--- src/rtl/init_multi.sv ---
`default_nettype none
//------------------------------------------------------------------------------
// Module   : init_multi
// Brief    : Multi-channel S-array initialiser. Writes DEPTH words of a
//            selectable fill pattern to all enabled channels in one pass.
// Revision : 1.0 - initial release
//------------------------------------------------------------------------------
module init_multi #(
  parameter int ADDR_W = 8,
  parameter int DATA_W = 8,
  parameter int DEPTH  = 256,
  parameter int NUM_CH = 4
) (
  input  logic              clk,
  input  logic              rst_n,
  input  logic              en,
  input  logic              abort,
  input  logic [1:0]        mode,
  input  logic [DATA_W-1:0] fill_value,
  input  logic [NUM_CH-1:0] ch_mask,
  output logic              rdy,
  output logic [ADDR_W-1:0] addr,
  output logic [DATA_W-1:0] wrdata,
  output logic [NUM_CH-1:0] wren,
  output logic              done
);

  localparam int c_PW = (ADDR_W > DATA_W) ? ADDR_W : DATA_W;
  localparam logic [ADDR_W-1:0] c_LAST_A = ADDR_W'(DEPTH - 1);
  localparam logic [c_PW-1:0]   c_LAST_P = c_PW'(DEPTH - 1);

  localparam logic [0:0] c_IDLE = 1'b0;
  localparam logic [0:0] c_FILL = 1'b1;

  logic [0:0]        r_state, w_state_nxt;
  logic [1:0]        r_mode, w_mode_nxt;
  logic [DATA_W-1:0] r_fill, w_fill_nxt;
  logic [NUM_CH-1:0] r_mask, w_mask_nxt;
  logic              w_rdy_nxt, w_done_nxt;
  logic [ADDR_W-1:0] w_addr_nxt;
  logic [DATA_W-1:0] w_wrdata_nxt;
  logic [NUM_CH-1:0] w_wren_nxt;
  logic              w_accept, w_last;

  // Pattern is formed at the wider of address/data width, then truncated.
  function automatic logic [DATA_W-1:0] f_pattern(input logic [1:0]        m,
                                                  input logic [ADDR_W-1:0] a,
                                                  input logic [DATA_W-1:0] fv);
    logic [c_PW-1:0] v_a;
    logic [c_PW-1:0] v_r;
    v_a = c_PW'(a);
    case (m)
      2'b00:   v_r = v_a;
      2'b01:   v_r = c_LAST_P - v_a;
      2'b10:   v_r = c_PW'(fv);
      default: v_r = v_a ^ c_PW'(fv);
    endcase
    return v_r[DATA_W-1:0];
  endfunction

  assign w_accept = (r_state == c_IDLE) && rdy && en && (|ch_mask);
  assign w_last   = (addr == c_LAST_A);

  always_ff @(posedge clk) begin
    if (!rst_n) begin
      r_state <= c_IDLE;
      r_mode  <= '0;
      r_fill  <= '0;
      r_mask  <= '0;
      rdy     <= 1'b0;
      addr    <= '0;
      wrdata  <= '0;
      wren    <= '0;
      done    <= 1'b0;
    end else begin
      r_state <= w_state_nxt;
      r_mode  <= w_mode_nxt;
      r_fill  <= w_fill_nxt;
      r_mask  <= w_mask_nxt;
      rdy     <= w_rdy_nxt;
      addr    <= w_addr_nxt;
      wrdata  <= w_wrdata_nxt;
      wren    <= w_wren_nxt;
      done    <= w_done_nxt;
    end
  end

  always_comb begin
    w_state_nxt = r_state;
    case (r_state)
      c_IDLE:  if (w_accept) w_state_nxt = c_FILL;
      c_FILL:  if (abort || w_last) w_state_nxt = c_IDLE;
      default: w_state_nxt = c_IDLE;
    endcase
  end

  always_comb begin
    w_mode_nxt   = r_mode;
    w_fill_nxt   = r_fill;
    w_mask_nxt   = r_mask;
    w_rdy_nxt    = rdy;
    w_addr_nxt   = addr;
    w_wrdata_nxt = wrdata;
    w_wren_nxt   = wren;
    w_done_nxt   = 1'b0;
    case (r_state)
      c_IDLE: begin
        w_rdy_nxt  = 1'b1;
        w_wren_nxt = '0;
        if (w_accept) begin
          w_mode_nxt   = mode;
          w_fill_nxt   = fill_value;
          w_mask_nxt   = ch_mask;
          w_rdy_nxt    = 1'b0;
          w_addr_nxt   = '0;
          w_wren_nxt   = ch_mask;
          w_wrdata_nxt = f_pattern(mode, '0, fill_value);
        end
      end
      c_FILL: begin
        // The write on the bus during an abort cycle is still committed.
        if (abort) begin
          w_wren_nxt = '0;
          w_rdy_nxt  = 1'b1;
        end else if (w_last) begin
          w_wren_nxt = '0;
          w_rdy_nxt  = 1'b1;
          w_done_nxt = 1'b1;
        end else begin
          w_addr_nxt   = addr + ADDR_W'(1);
          w_wrdata_nxt = f_pattern(r_mode, addr + ADDR_W'(1), r_fill);
        end
      end
      default: begin
        w_wren_nxt = '0;
        w_rdy_nxt  = 1'b0;
      end
    endcase
  end

endmodule
`default_nettype wire

--- config.mk ---
export PLATFORM = asap7
export DESIGN_NAME = init_multi
export DESIGN_NICKNAME = d
export VERILOG_FILES = /design/src/rtl/init_multi.sv
export SDC_FILE = /design/constraint.sdc
export NUM_CORES = 1
export LEC_CHECK = 0
export ABC_AREA = 1
export CAP_MARGIN = 20
export CORE_ASPECT_RATIO = 1.1
export CORE_MARGIN = 2
export CORE_UTILIZATION = 68
export CORNER = TC
export DETAILED_ROUTE_END_ITERATION = 7
export DONT_BUFFER_PORTS = 1
export HOLD_SLACK_MARGIN = 8.0
export MAX_ROUTING_LAYER = M5
export PLACE_DENSITY = 0.87
export SLEW_MARGIN = 10
export SYNTH_ARGS = -nofsm -noshare
export SYNTH_HDL_FRONTEND = slang
export SYNTH_SLANG_ARGS = --single-unit
--- constraint.sdc ---
# times in ps, capacitances in fF
create_clock -name clk -period 760 [get_ports clk]
set_clock_uncertainty 15 [all_clocks]
set_input_delay 152 -clock clk [delete_from_list [all_inputs] [get_ports clk]]
set_output_delay 152 -clock clk [all_outputs]
set_load 2 [all_outputs]
* Word-level counts from Yosys, hierarchy flattened
Index checks and enable logic that the tools add are counted.
** Word-level totals
- Register bits after elaboration :: 33
- Bits of input ports :: 18
- Output and inout port bits :: 22
- Word-level logic and storage cells :: 53
** Cells by class
- Mux-type cells :: 22
- Bitwise gates (word level) :: 3
- Reductions and logical operators :: 10
- $add $sub $neg :: 2
- Equal/unequal tests :: 8
** Operators by type and width (count)
- 8-bit two-way mux :: 6
- 8-bit case mux with 2 select lines :: 3
- 8-bit case mux with 3 select lines :: 1
- 4-bit two-way mux :: 3
- 8-bit by 1-bit adder with 8-bit output, second input constant :: 1
- 8-bit equality test, second input constant :: 1
- 4-bit case mux with 2 select lines :: 1
- 8-bit subtractor, first input constant :: 1
- 8-bit bitwise XOR :: 1
- 1-bit two-way mux :: 6
- 2-bit inequality test, second input constant :: 3
- 2-bit by 1-bit equality test with 1-bit output, second input constant :: 2
- 2-bit zero test :: 2
- 1-bit case mux with 2 select lines :: 2
- 4-bit OR reduction :: 1
- 1-bit logical AND :: 3
- 3-bit by 2-bit inequality test with 1-bit output, second input constant :: 1
- 3-bit AND reduction :: 1
- 3-bit OR reduction :: 1
- 2-bit equality test, second input constant :: 1
- 1-bit NOT :: 2
- 2-bit AND reduction :: 1
- 1-bit logical OR :: 1

* Longest topological paths before layout
Gate-level depths: netlist of run 1.
- Word-level depth :: 6
- Gate-level depth with buffers :: 10
- Depth with buffers taken out :: 9

* Worst setup path before layout of run 1
No wires, ideal clock.
- Path type :: input-to-reg
- Start point :: input en
- End point :: register wrdata[1]
- Data arrival time :: 320.1 ps
- Setup time :: 20.7 ps
- Path buffers :: 0
- Data required time :: 724.3 ps
- Path slack :: 404.2 ps
- Stages :: 6
- Cells stage by stage :: AND3x1 OAI21x1 NAND2x2 INVx3 AO21x1 NOR2x1
** On the way
- Cells in the longest elaborated chain, start to end :: 4
** RTL lines
- start: declaration :: RTL line 16 : input logic en,
- 1-bit logical AND (2 in series) :: RTL line 61 : assign w_accept = (r_state == c_IDLE) && rdy && en && (|ch_mask);
- 2-bit inequality test (no source line)
- 3-bit AND reduction (no source line)
- end signal: assignment :: RTL line 82 : wrdata <= w_wrdata_nxt;
- end: declaration :: RTL line 23 : output logic [DATA_W-1:0] wrdata,
Every way passes these cells.
A chain may end at the register's enable or synchronous reset.

* Final worst setup path of run 1
- Start point :: register r_state
- End point :: register wrdata[1]
** On the way
- Cells in the longest elaborated chain, start to end :: 6
- Elaborated cells between the ends (all ways) :: 9
- Those cells by class :: eq/ne (3); mux (1); bitwise (1); reduce/logical (4)
** RTL lines
- start: declaration :: RTL line 35 : logic [0:0] r_state, w_state_nxt;
- start signal: assignment :: RTL line 66 : r_state <= c_IDLE;
- start signal: assignment :: RTL line 76 : r_state <= w_state_nxt;
- 1-bit NOT (no source line)
- 1-bit logical AND (3 in series) :: RTL line 61
- 2-bit inequality test (no source line)
- 3-bit AND reduction (no source line)
Parallel ways exist; a longest one is shown, timed or not.

==> results of run 1 <==
## tightest hold or removal path, delay by kind of cell (launching register included)
kind | cells | cell delay (ps)
flip-flops | 1 | 57
AND/OR/NAND/NOR | 2 | 26
## worst max-delay path by stage
stage / from / endpoint / slack [ps]
after floorplan: en / wrdata[1]$_SDFFE_PN0P_ / 404
after global placement: en / wrdata[1]$_SDFFE_PN0P_ / 279
after detailed placement: en / wrdata[1]$_SDFFE_PN0P_ / 273
after CTS: r_state$_SDFF_PN0_ / wrdata[1]$_SDFFE_PN0P_ / 305
after global routing: r_state$_SDFF_PN0_ / wrdata[1]$_SDFFE_PN0P_ / 280
final: r_state$_SDFF_PN0_ / wrdata[1]$_SDFFE_PN0P_ / 295
## report_power, final
part / internal [mW] / leakage (nW) / switching (mW)
combinational: 0.00943 / 17.9 / 0.0130
sequential: 0.0554 / 7.35 / 0.00243
clock: 0.0104 / 0.546 / 0.0165
total: 0.0752 / 25.8 / 0.0320
## area by class of cell
| type | count | area share (%) |
|---|---|---|
| Clock buffer | 7 | 1.76 |
| Tap cell | 50 | 4.63 |
| Sequential cell | 33 | 30.6 |
| Multi-Input combinational cell | 173 | 57.7 |
| Inverter | 37 | 5.37 |
## state kept, by name, summed over array words and instances (netlist names)
register  flops
r_mode        2
addr          8
r_state       1
r_fill        8
rdy           1
wrdata        8
wren          4
done          1
## cells in the mapped netlist, drive strengths merged
cell type and number:
AND2 17, AND3 12, AND4 1, AO21 13, AOI21 16, AOI211 3
BUF 11, DFFHQN 33, INV 37, NAND2 32, NAND3 4, NOR2 23
NOR3 3, OA21 16, OA211 11, OAI21 18, OR3 1, XOR2 3
## kinds of logic after synthesis
kind of cell,Yosys count
XOR/XNOR,3
flip-flops,33
buffers and inverters,48
AND/OR/NAND/NOR,93
AO/OA/AOI/OAI,77
## metrics by stage
stage | hold WS [ps] | cell area [um^2]
2_1_floorplan | 49.4 | 30.6
3_3_place_gp | 50.8 | 30.9
3_5_place_dp | 51.0 | 30.9
4_1_cts | 50.6 | 31.5
5_1_grt | 54.1 | 31.5
6_report | 50.3 | 31.5
## layer usage
layer,GRT usage [%],wire [um],part of all wire (%)
M7,-,0,0
M6,-,0,0
M5,2.78,37,6.9
M4,3.63,65,12
M2,11.9,202,38
M3,10.4,228,43
==> impl_metrics.env, run 1 <==
export IMPL_grt_usage_pct=7.56
export IMPL_syn_cell_area_um2=30.6
export IMPL_path_max_fanout=23
export IMPL_cp_top_family="simple AND/OR/NAND/NOR gates"
export IMPL_die_w_um=10.4
export IMPL_start_util_pct=71.7
export IMPL_yosys_area_share_adder_pct=0
export IMPL_grt_first_pass_wirelength_um=858
export IMPL_syn_num_nets=272
export IMPL_ff_latch_area_um2=9.62
export IMPL_drv_slew=0
export IMPL_worstHoldStart="wren[2]$_SDFFE_PN0P_"
export IMPL_syn_inst=254
export IMPL_cts_root_buf="BUFx2"
export IMPL_drc=0
export IMPL_max_cap_violations=0
export IMPL_stdcell_count=300
export IMPL_io_buffers=0
export IMPL_drt_iter0_drc=67
export IMPL_io_pins=40
export IMPL_reg2reg_setup_slack_ps=295
export IMPL_cts_clk_slew_worst_paths_ps=29
export IMPL_status="completed"
export IMPL_vias=1946
export IMPL_r2r_end="wrdata[1]$_SDFFE_PN0P_"
export IMPL_ys_warnings_count=1
export IMPL_postSynthAreaPerCell_um2=0.120
export IMPL_synth_largest_area_cell="DFFHQNx1"
export IMPL_end_kind="flop"
export IMPL_ys_ff_latch=33
export IMPL_wl_um=534
export IMPL_finalCritPeriodShare_pct=61.2
export IMPL_drive_above_1_share_pct=26.4
export IMPL_dieArea_um2=115
export IMPL_viasPerCell=6.49
export IMPL_synth_top_area_share_pct=31.5
export IMPL_ant_nets=0
export IMPL_worst_slack_ps=295
export IMPL_p_total_mw=0.107
export IMPL_cp_start_kind="flop"
export IMPL_power_density_mw_per_mm2=3410
export IMPL_cp_depth=6
export IMPL_r2r_start="r_state$_SDFF_PN0_"
export IMPL_mostFrequentLayoutCells="INVx1 (33), DFFHQNx1 (33), NAND2x1 (27)"
export IMPL_yosys_area_share_simple_pct=29.9
export IMPL_r2r_cells=6
export IMPL_diodes=0
export IMPL_post_place_ws_ps=273
export IMPL_cts_setup_buffers=0
export IMPL_worstMarginPinSlew_ps=218
export IMPL_cts_tree="built"
export IMPL_grt_max_degree=32
export IMPL_worstPathRequired_ps=783
export IMPL_tns_ps=0
export IMPL_critPathBufInv=1
export IMPL_p_leak_nw=25.8
export IMPL_synth_cell_types=25
export IMPL_finish_utilization_pct=73.8
export IMPL_synth_compound_area_share_pct=27.9
export IMPL_synth_comb_area_leader="simple AND/OR/NAND/NOR gates"
export IMPL_grt_overflow=0
export IMPL_place_inst=293
export IMPL_nets=268
export IMPL_grt_pass1_vias=1811
export IMPL_cts_resized=0
export IMPL_slowest_stage="NAND2x2"
export IMPL_first_pass_iters=4
export IMPL_yosysSeqAreaShare_pct=31.5
export IMPL_htreeDepth=2
export IMPL_area_delta_synth_final_pct=2.96
export IMPL_setup_violations_final=0
export IMPL_synthXorXnorAreaFrac_pct=1.57
export IMPL_synth_top_cells_by_area="DFFHQNx1 (31%), NAND2x1 (7.7%), OAI21x1 (6.9%)"
export IMPL_vdd_drop_max_uv=714
export IMPL_max_freq_mhz=2150
export IMPL_route_detailed_wl_per_inst_um=1.78
export IMPL_multi_input_area_um2=18.2
export IMPL_clkLatencyLatePin_ps=50
export IMPL_holdCritPathClass="flop to flop"
export IMPL_place_hpwl_um=415
export IMPL_cts_sinks=33
export IMPL_routabilityCongestion=0.572
export IMPL_critPathKind="flop to flop"
export IMPL_n_fill_cell=242
export IMPL_cpPeakStageDelay_ps=107
export IMPL_hold_buffers=0
export IMPL_numCtsBuffers=5
export IMPL_hold_viol=0
export IMPL_relSlewSlack_pct=32.0
export IMPL_arrival_ps=489
export IMPL_rsz0062_at_grt="no"
export IMPL_die_h_um=11.0
export IMPL_crit_chain="AND3x1, OAI21x1, NAND2x2, INVx3, AO21x1, NOR2x1"
export IMPL_min_to="wren[2]$_SDFFE_PN0P_"
export IMPL_period_needed_ps=465
export IMPL_design_core_area_um2=42.6
export IMPL_fp_row_count=25
export IMPL_hold_depth=2
export IMPL_cts_buffer_depth=2
No activity file was read; power rests on OpenSTA's default activity.
==> inputs of run 2 (changes only) <==
- ABC_AREA: 1 -> 0
- CORE_UTILIZATION: 68 -> 63
- PLACE_DENSITY: 0.87 -> 0.81
- clock period: 760 -> 440 ps (I/O delays scaled with it)
==> impl_metrics.env, run 2 <==
export IMPL_status="completed"
export IMPL_die_h_um=11.4
export IMPL_design_core_area_um2=46.6
export IMPL_cts_buffer_depth=2
export IMPL_worstPathRequired_ps=462
export IMPL_grt_usage_pct=8.85
export IMPL_max_freq_mhz=2770
export IMPL_end_kind="flop"
export IMPL_wl_um=659
export IMPL_clkLatencyLatePin_ps=51
export IMPL_vdd_drop_max_uv=1120
export IMPL_post_route_cell_area_um2=31.9
export IMPL_routabilityCongestion=0.566
export IMPL_worst_slack_ps=78.5
export IMPL_setup_violations_final=0
export IMPL_worstMarginPinSlew_ps=123
export IMPL_synth_top_cells_by_area="DFFHQNx1 (31%), OA211x2 (6.4%), OA21x2 (5.2%)"
export IMPL_cp_start_kind="flop"
export IMPL_drv_slew=0
export IMPL_cts_clk_slew_worst_paths_ps=30
export IMPL_viasPerCell=7.56
export IMPL_max_cap_violations=0
export IMPL_grt_overflow=0
export IMPL_finalCritPeriodShare_pct=82.2
export IMPL_nets=267
export IMPL_relSlewSlack_pct=61.6
export IMPL_routed_top_layer="M5"
export IMPL_vias=2277
export IMPL_grt_first_pass_wirelength_um=1040
export IMPL_postSynthAreaPerCell_um2=0.121
export IMPL_synth_commonest_cells="DFFHQNx1 (33), INVx1 (33)"
export IMPL_die_w_um=10.7
export IMPL_io_buffers=0
export IMPL_period_needed_ps=361
export IMPL_hold_viol=0
export IMPL_synth_top_area_share_pct=30.8
export IMPL_hold_buffers=0
export IMPL_wl_m2_um=228
export IMPL_place_inst=294
export IMPL_place_hpwl_um=494
export IMPL_grt_pass1_vias=2066
export IMPL_yosysSeqAreaShare_pct=30.8
export IMPL_holdCritPathClass="input pin to flop"
export IMPL_n_fill_cell=284
export IMPL_rsz0062_at_grt="no"
export IMPL_post_place_ws_ps=86.9
export IMPL_cts_root_buf="BUFx2"
export IMPL_cts_resized=0
export IMPL_diodes=0
export IMPL_path_max_fanout=12
export IMPL_ys_ff_latch=33
export IMPL_p_leak_nw=28.1
export IMPL_ff_latch_area_um2=9.62
export IMPL_synthArstFlopShare_pct=0
export IMPL_grt_max_degree=33
export IMPL_finish_utilization_pct=68.5
export IMPL_fp_row_count=26
export IMPL_io_pins=40
export IMPL_htreeDepth=2
export IMPL_biggestRegsByFlops="addr x8, r_fill x8, wrdata x8"
export IMPL_drive_above_1_share_pct=33.3
export IMPL_start_util_pct=66.9
export IMPL_cts_setup_buffers=0
export IMPL_drt_iter0_drc=29
export IMPL_synth_largest_area_cell="DFFHQNx1"
export IMPL_cts_sinks=33
export IMPL_synth_cell_types=32
export IMPL_ys_warnings_count=1
export IMPL_ant_nets=0
export IMPL_power_density_mw_per_mm2=5690
export IMPL_multi_input_area_um2=18.5
export IMPL_tns_ps=0
export IMPL_dr_wl_m3_um=304
export IMPL_syn_cell_area_um2=31.2
export IMPL_place_area_um2=31.4
export IMPL_critPathKind="flop to flop"
export IMPL_wl_m4_um=93
export IMPL_area_delta_synth_final_pct=2.38
export IMPL_arrival_ps=384
export IMPL_synth_ff_type="DFFHQNx1"
export IMPL_route_detailed_wl_per_inst_um=2.19
export IMPL_first_pass_iters=4
export IMPL_syn_num_nets=276
export IMPL_drc=0
export IMPL_dieArea_um2=122
export IMPL_mostFrequentLayoutCells="INVx1 (33), DFFHQNx1 (33)"
export IMPL_numCtsBuffers=5
export IMPL_stdcell_count=301
export IMPL_cts_tree="built"
export IMPL_syn_inst=258
[run 2: final cells by class]
class                           instances  area share (%)
Inverter                               33            4.52
Timing Repair Buffer                    3           0.822
Tap cell                               52            4.75
Clock buffer                            7            1.73
Sequential cell                        33            30.1
Multi-Input combinational cell        173            58.1
[run 2: metal layers]
| layer | GRT usage, % | vias up |
|---|---|---|
| M7 | - | - |
| M2 | 14.1 | 1202 |
| M3 | 13.0 | 158 |
| M6 | - | 0 |
| M1 | - | 892 |
| M4 | 3.59 | 25 |
| M5 | 2.51 | 0 |
[run 2: report_power, final]
group	switching, mW	internal [mW]	leakage [nW]
clock network	0.0291	0.0179	0.546
registers	0.00306	0.0946	7.33
logic	0.0193	0.0175	20.2
[run 2: final timing paths]
| check | depth (start not counted) | slack, ps | from | endpoint |
|---|---|---|---|---|
| worst max-delay path | 5 | 79 | addr[1]$_SDFFE_PN0P_ | wrdata[0]$_SDFFE_PN0P_ |
| worst min register to register | 1 | 46 | wrdata[0]$_SDFFE_PN0P_ | wrdata[0]$_SDFFE_PN0P_ |
| worst max register to register | 5 | 79 | addr[1]$_SDFFE_PN0P_ | wrdata[0]$_SDFFE_PN0P_ |
| worst min-delay path | 1 | 23 | rst_n | wrdata[1]$_SDFFE_PN0P_ |
[run 2: worst max-delay path, stage by stage, from the launching register on]
cell and delay (ps):
DFFHQNx1 80, OR5x1 89, OA31x2 54, OR2x2 45, OA211x2 47, AOI211x1 15
[run 2: cell families after synthesis]
group	count (synthesis)	synth area share (%)
simple gates	90	27.5
compound gates	78	29.4
xor+xnor	5	2.57
flops	33	30.8
buf+inv	52	9.72
[run 2: stage by stage]
step                hold slack [ps]  total power [mW]
global route                   17.6             0.187
global placement               45.8             0.138
floorplan                      41.4             0.137
detailed placement             45.2             0.138
CTS                            18.7             0.182
finish                         22.6             0.182
==> inputs of run 3 (changes only) <==
- CORE_UTILIZATION: 63 -> 57
- PLACE_DENSITY: 0.81 -> 0.78
- clock period: 440 -> 330 ps (I/O delays scaled with it)
==> impl_metrics.env, run 3 (same netlist as run 2, synthesis figures left out) <==
export IMPL_status="completed"
export IMPL_die_w_um=11.1
export IMPL_vias=2414
export IMPL_stdcell_count=326
export IMPL_place_inst=308
export IMPL_nets=287
export IMPL_wl_um=696
export IMPL_io_buffers=0
export IMPL_place_hpwl_um=505
export IMPL_holdCritPathClass="input pin to flop"
export IMPL_worstHoldStart="rst_n"
export IMPL_reg2reg_setup_slack_ps=26
export IMPL_n_fill_cell=271
export IMPL_cts_clk_slew_worst_paths_ps=34
export IMPL_grt_pass1_vias=2154
export IMPL_ant_nets=0
export IMPL_start_util_pct=59.2
export IMPL_grt_first_pass_wirelength_um=1090
export IMPL_end_kind="flop"
export IMPL_period_needed_ps=304
export IMPL_worstPathRequired_ps=352
export IMPL_r2r_end="wrdata[0]$_SDFFE_PN0P_"
export IMPL_worstMarginPinSlew_ps=105
export IMPL_dieArea_um2=130
export IMPL_cts_root_buf="BUFx2"
export IMPL_power_density_mw_per_mm2=7920
export IMPL_cts_setup_buffers=0
export IMPL_max_freq_mhz=3290
export IMPL_p_sw_share_pct=27.1
export IMPL_clkLatencyLatePin_ps=54
export IMPL_fp_row_count=28
export IMPL_route_detailed_wl_per_inst_um=2.13
export IMPL_arrival_ps=326
export IMPL_r2r_cells=5
export IMPL_cellInternalPower_mw=0.196
export IMPL_cpPeakStageDelay_ps=72
export IMPL_area_delta_synth_final_pct=8.83
export IMPL_min_to="wrdata[3]$_SDFFE_PN0P_"
export IMPL_rsz0062_at_grt="no"
export IMPL_hold_viol=0
export IMPL_combinationalPowerShare_pct=20.0
export IMPL_viasPerCell=7.40
export IMPL_p_leak_nw=31.0
export IMPL_path_max_fanout=11
export IMPL_hold_depth=2
export IMPL_pwr_share_clk_pct=31.8
export IMPL_setup_violations_final=0
export IMPL_htreeDepth=2
export IMPL_drive_above_1_share_pct=38.5
export IMPL_cp_start_kind="flop"
export IMPL_routabilityCongestion=0.594
export IMPL_biggestRegsByFlops="addr x8, r_fill x8, wrdata x8"
export IMPL_die_h_um=11.8
export IMPL_p_switching_mw=0.0729
export IMPL_cts_sinks=33
export IMPL_cts_buffer_depth=2
export IMPL_relSlewSlack_pct=67.2
export IMPL_design_core_area_um2=52.7
export IMPL_grt_overflow=0
export IMPL_drc=0
export IMPL_grt_usage_pct=8.41
export IMPL_finalCritPeriodShare_pct=92.2
export IMPL_io_pins=40
export IMPL_seq_power_share_pct=48.2
export IMPL_mostFrequentLayoutCells="INVx1 (33), DFFHQNx1 (33)"
export IMPL_r2r_start="addr[4]$_SDFFE_PN0P_"
export IMPL_max_cap_violations=0
export IMPL_slowest_stage="DFFHQNx1"
export IMPL_drv_slew=0
export IMPL_cts_tree="built"
export IMPL_drt_iter0_drc=66
export IMPL_vdd_drop_max_uv=1830
export IMPL_crit_chain="OR5x1, OA31x2, OR2x2, OA211x2, AOI211x1"
export IMPL_critPathKind="flop to flop"
export IMPL_numCtsBuffers=5
export IMPL_first_pass_iters=4
export IMPL_tns_ps=0
export IMPL_cts_resized=0
export IMPL_grt_max_degree=24
export IMPL_diodes=0
==> run 3: cell type report <==
cell class	instances	area (um^2)	share of cell area, %
clock buffers	8	0.846	2.49
inverters	33	1.44	4.25
multi-input cells	173	18.5	54.6
flip-flops and latches	33	9.62	28.3
well taps	56	1.63	4.81
repair buffers	23	1.87	5.50
==> run 3: metrics by stage <==
step	hold WS (ps)	power (mW)	area (um^2)	worst slack (ps)	utilization (%)
finish	9.10	0.269	34.0	25.9	64.5
global route	5.54	0.275	34.0	18.6	64.5
CTS	8.14	0.267	33.4	30.3	63.5
detailed placement	43.9	0.186	32.4	38.0	61.5
global placement	45.8	0.186	32.4	44.5	61.5
floorplan	41.4	0.183	31.2	31.6	-
==> run 3: how the worst max path moves through the flow <==
stage / from / endpoint / slack (ps) / cells after the start
after floorplan: addr[2]$_SDFFE_PN0P_ / wrdata[4]$_SDFFE_PN0P_ / 32 / 6
after global placement: addr[0]$_SDFFE_PN0P_ / wrdata[2]$_SDFFE_PN0P_ / 45 / 5
after detailed placement: addr[4]$_SDFFE_PN0P_ / wrdata[2]$_SDFFE_PN0P_ / 38 / 5
after CTS: addr[4]$_SDFFE_PN0P_ / wrdata[0]$_SDFFE_PN0P_ / 30 / 5
after global routing: addr[4]$_SDFFE_PN0P_ / wrdata[0]$_SDFFE_PN0P_ / 19 / 5
final: addr[4]$_SDFFE_PN0P_ / wrdata[0]$_SDFFE_PN0P_ / 26 / 5
==> run 3: repair_timing <==
item	4_1_cts	5_1_grt
hold buffers	3	7
endpoints found under the hold margin	12	7
endpoints found under the setup margin	0	0
==> run 3: routing by layer <==
metal / track usage, % / routed length [um] / vias up / share of wire (%)
M1: - / - / 933 / -
M2: 13.4 / 242 / 1283 / 35
M3: 12.6 / 326 / 169 / 47
M4: 3.10 / 91 / 29 / 13
M5: 2.42 / 35 / 0 / 5.0
M6: - / 0 / 0 / 0
M7: - / 0 / - / 0
==> run 3: worst max-delay path: cells and delay by family (launching register included) <==
family,cells,cell delay [ps]
compound gates,3,97
flops,1,72
simple gates,2,102
==> run 3: power groups by stage <==
stage | clock network [mW] | registers, mW | logic, mW
floorplan | 0 | 0.134 | 0.0485
global placement | 0 | 0.135 | 0.0509
detailed placement | 0 | 0.135 | 0.0512
CTS | 0.0853 | 0.130 | 0.0524
global route | 0.0891 | 0.130 | 0.0563
finish | 0.0855 | 0.130 | 0.0538
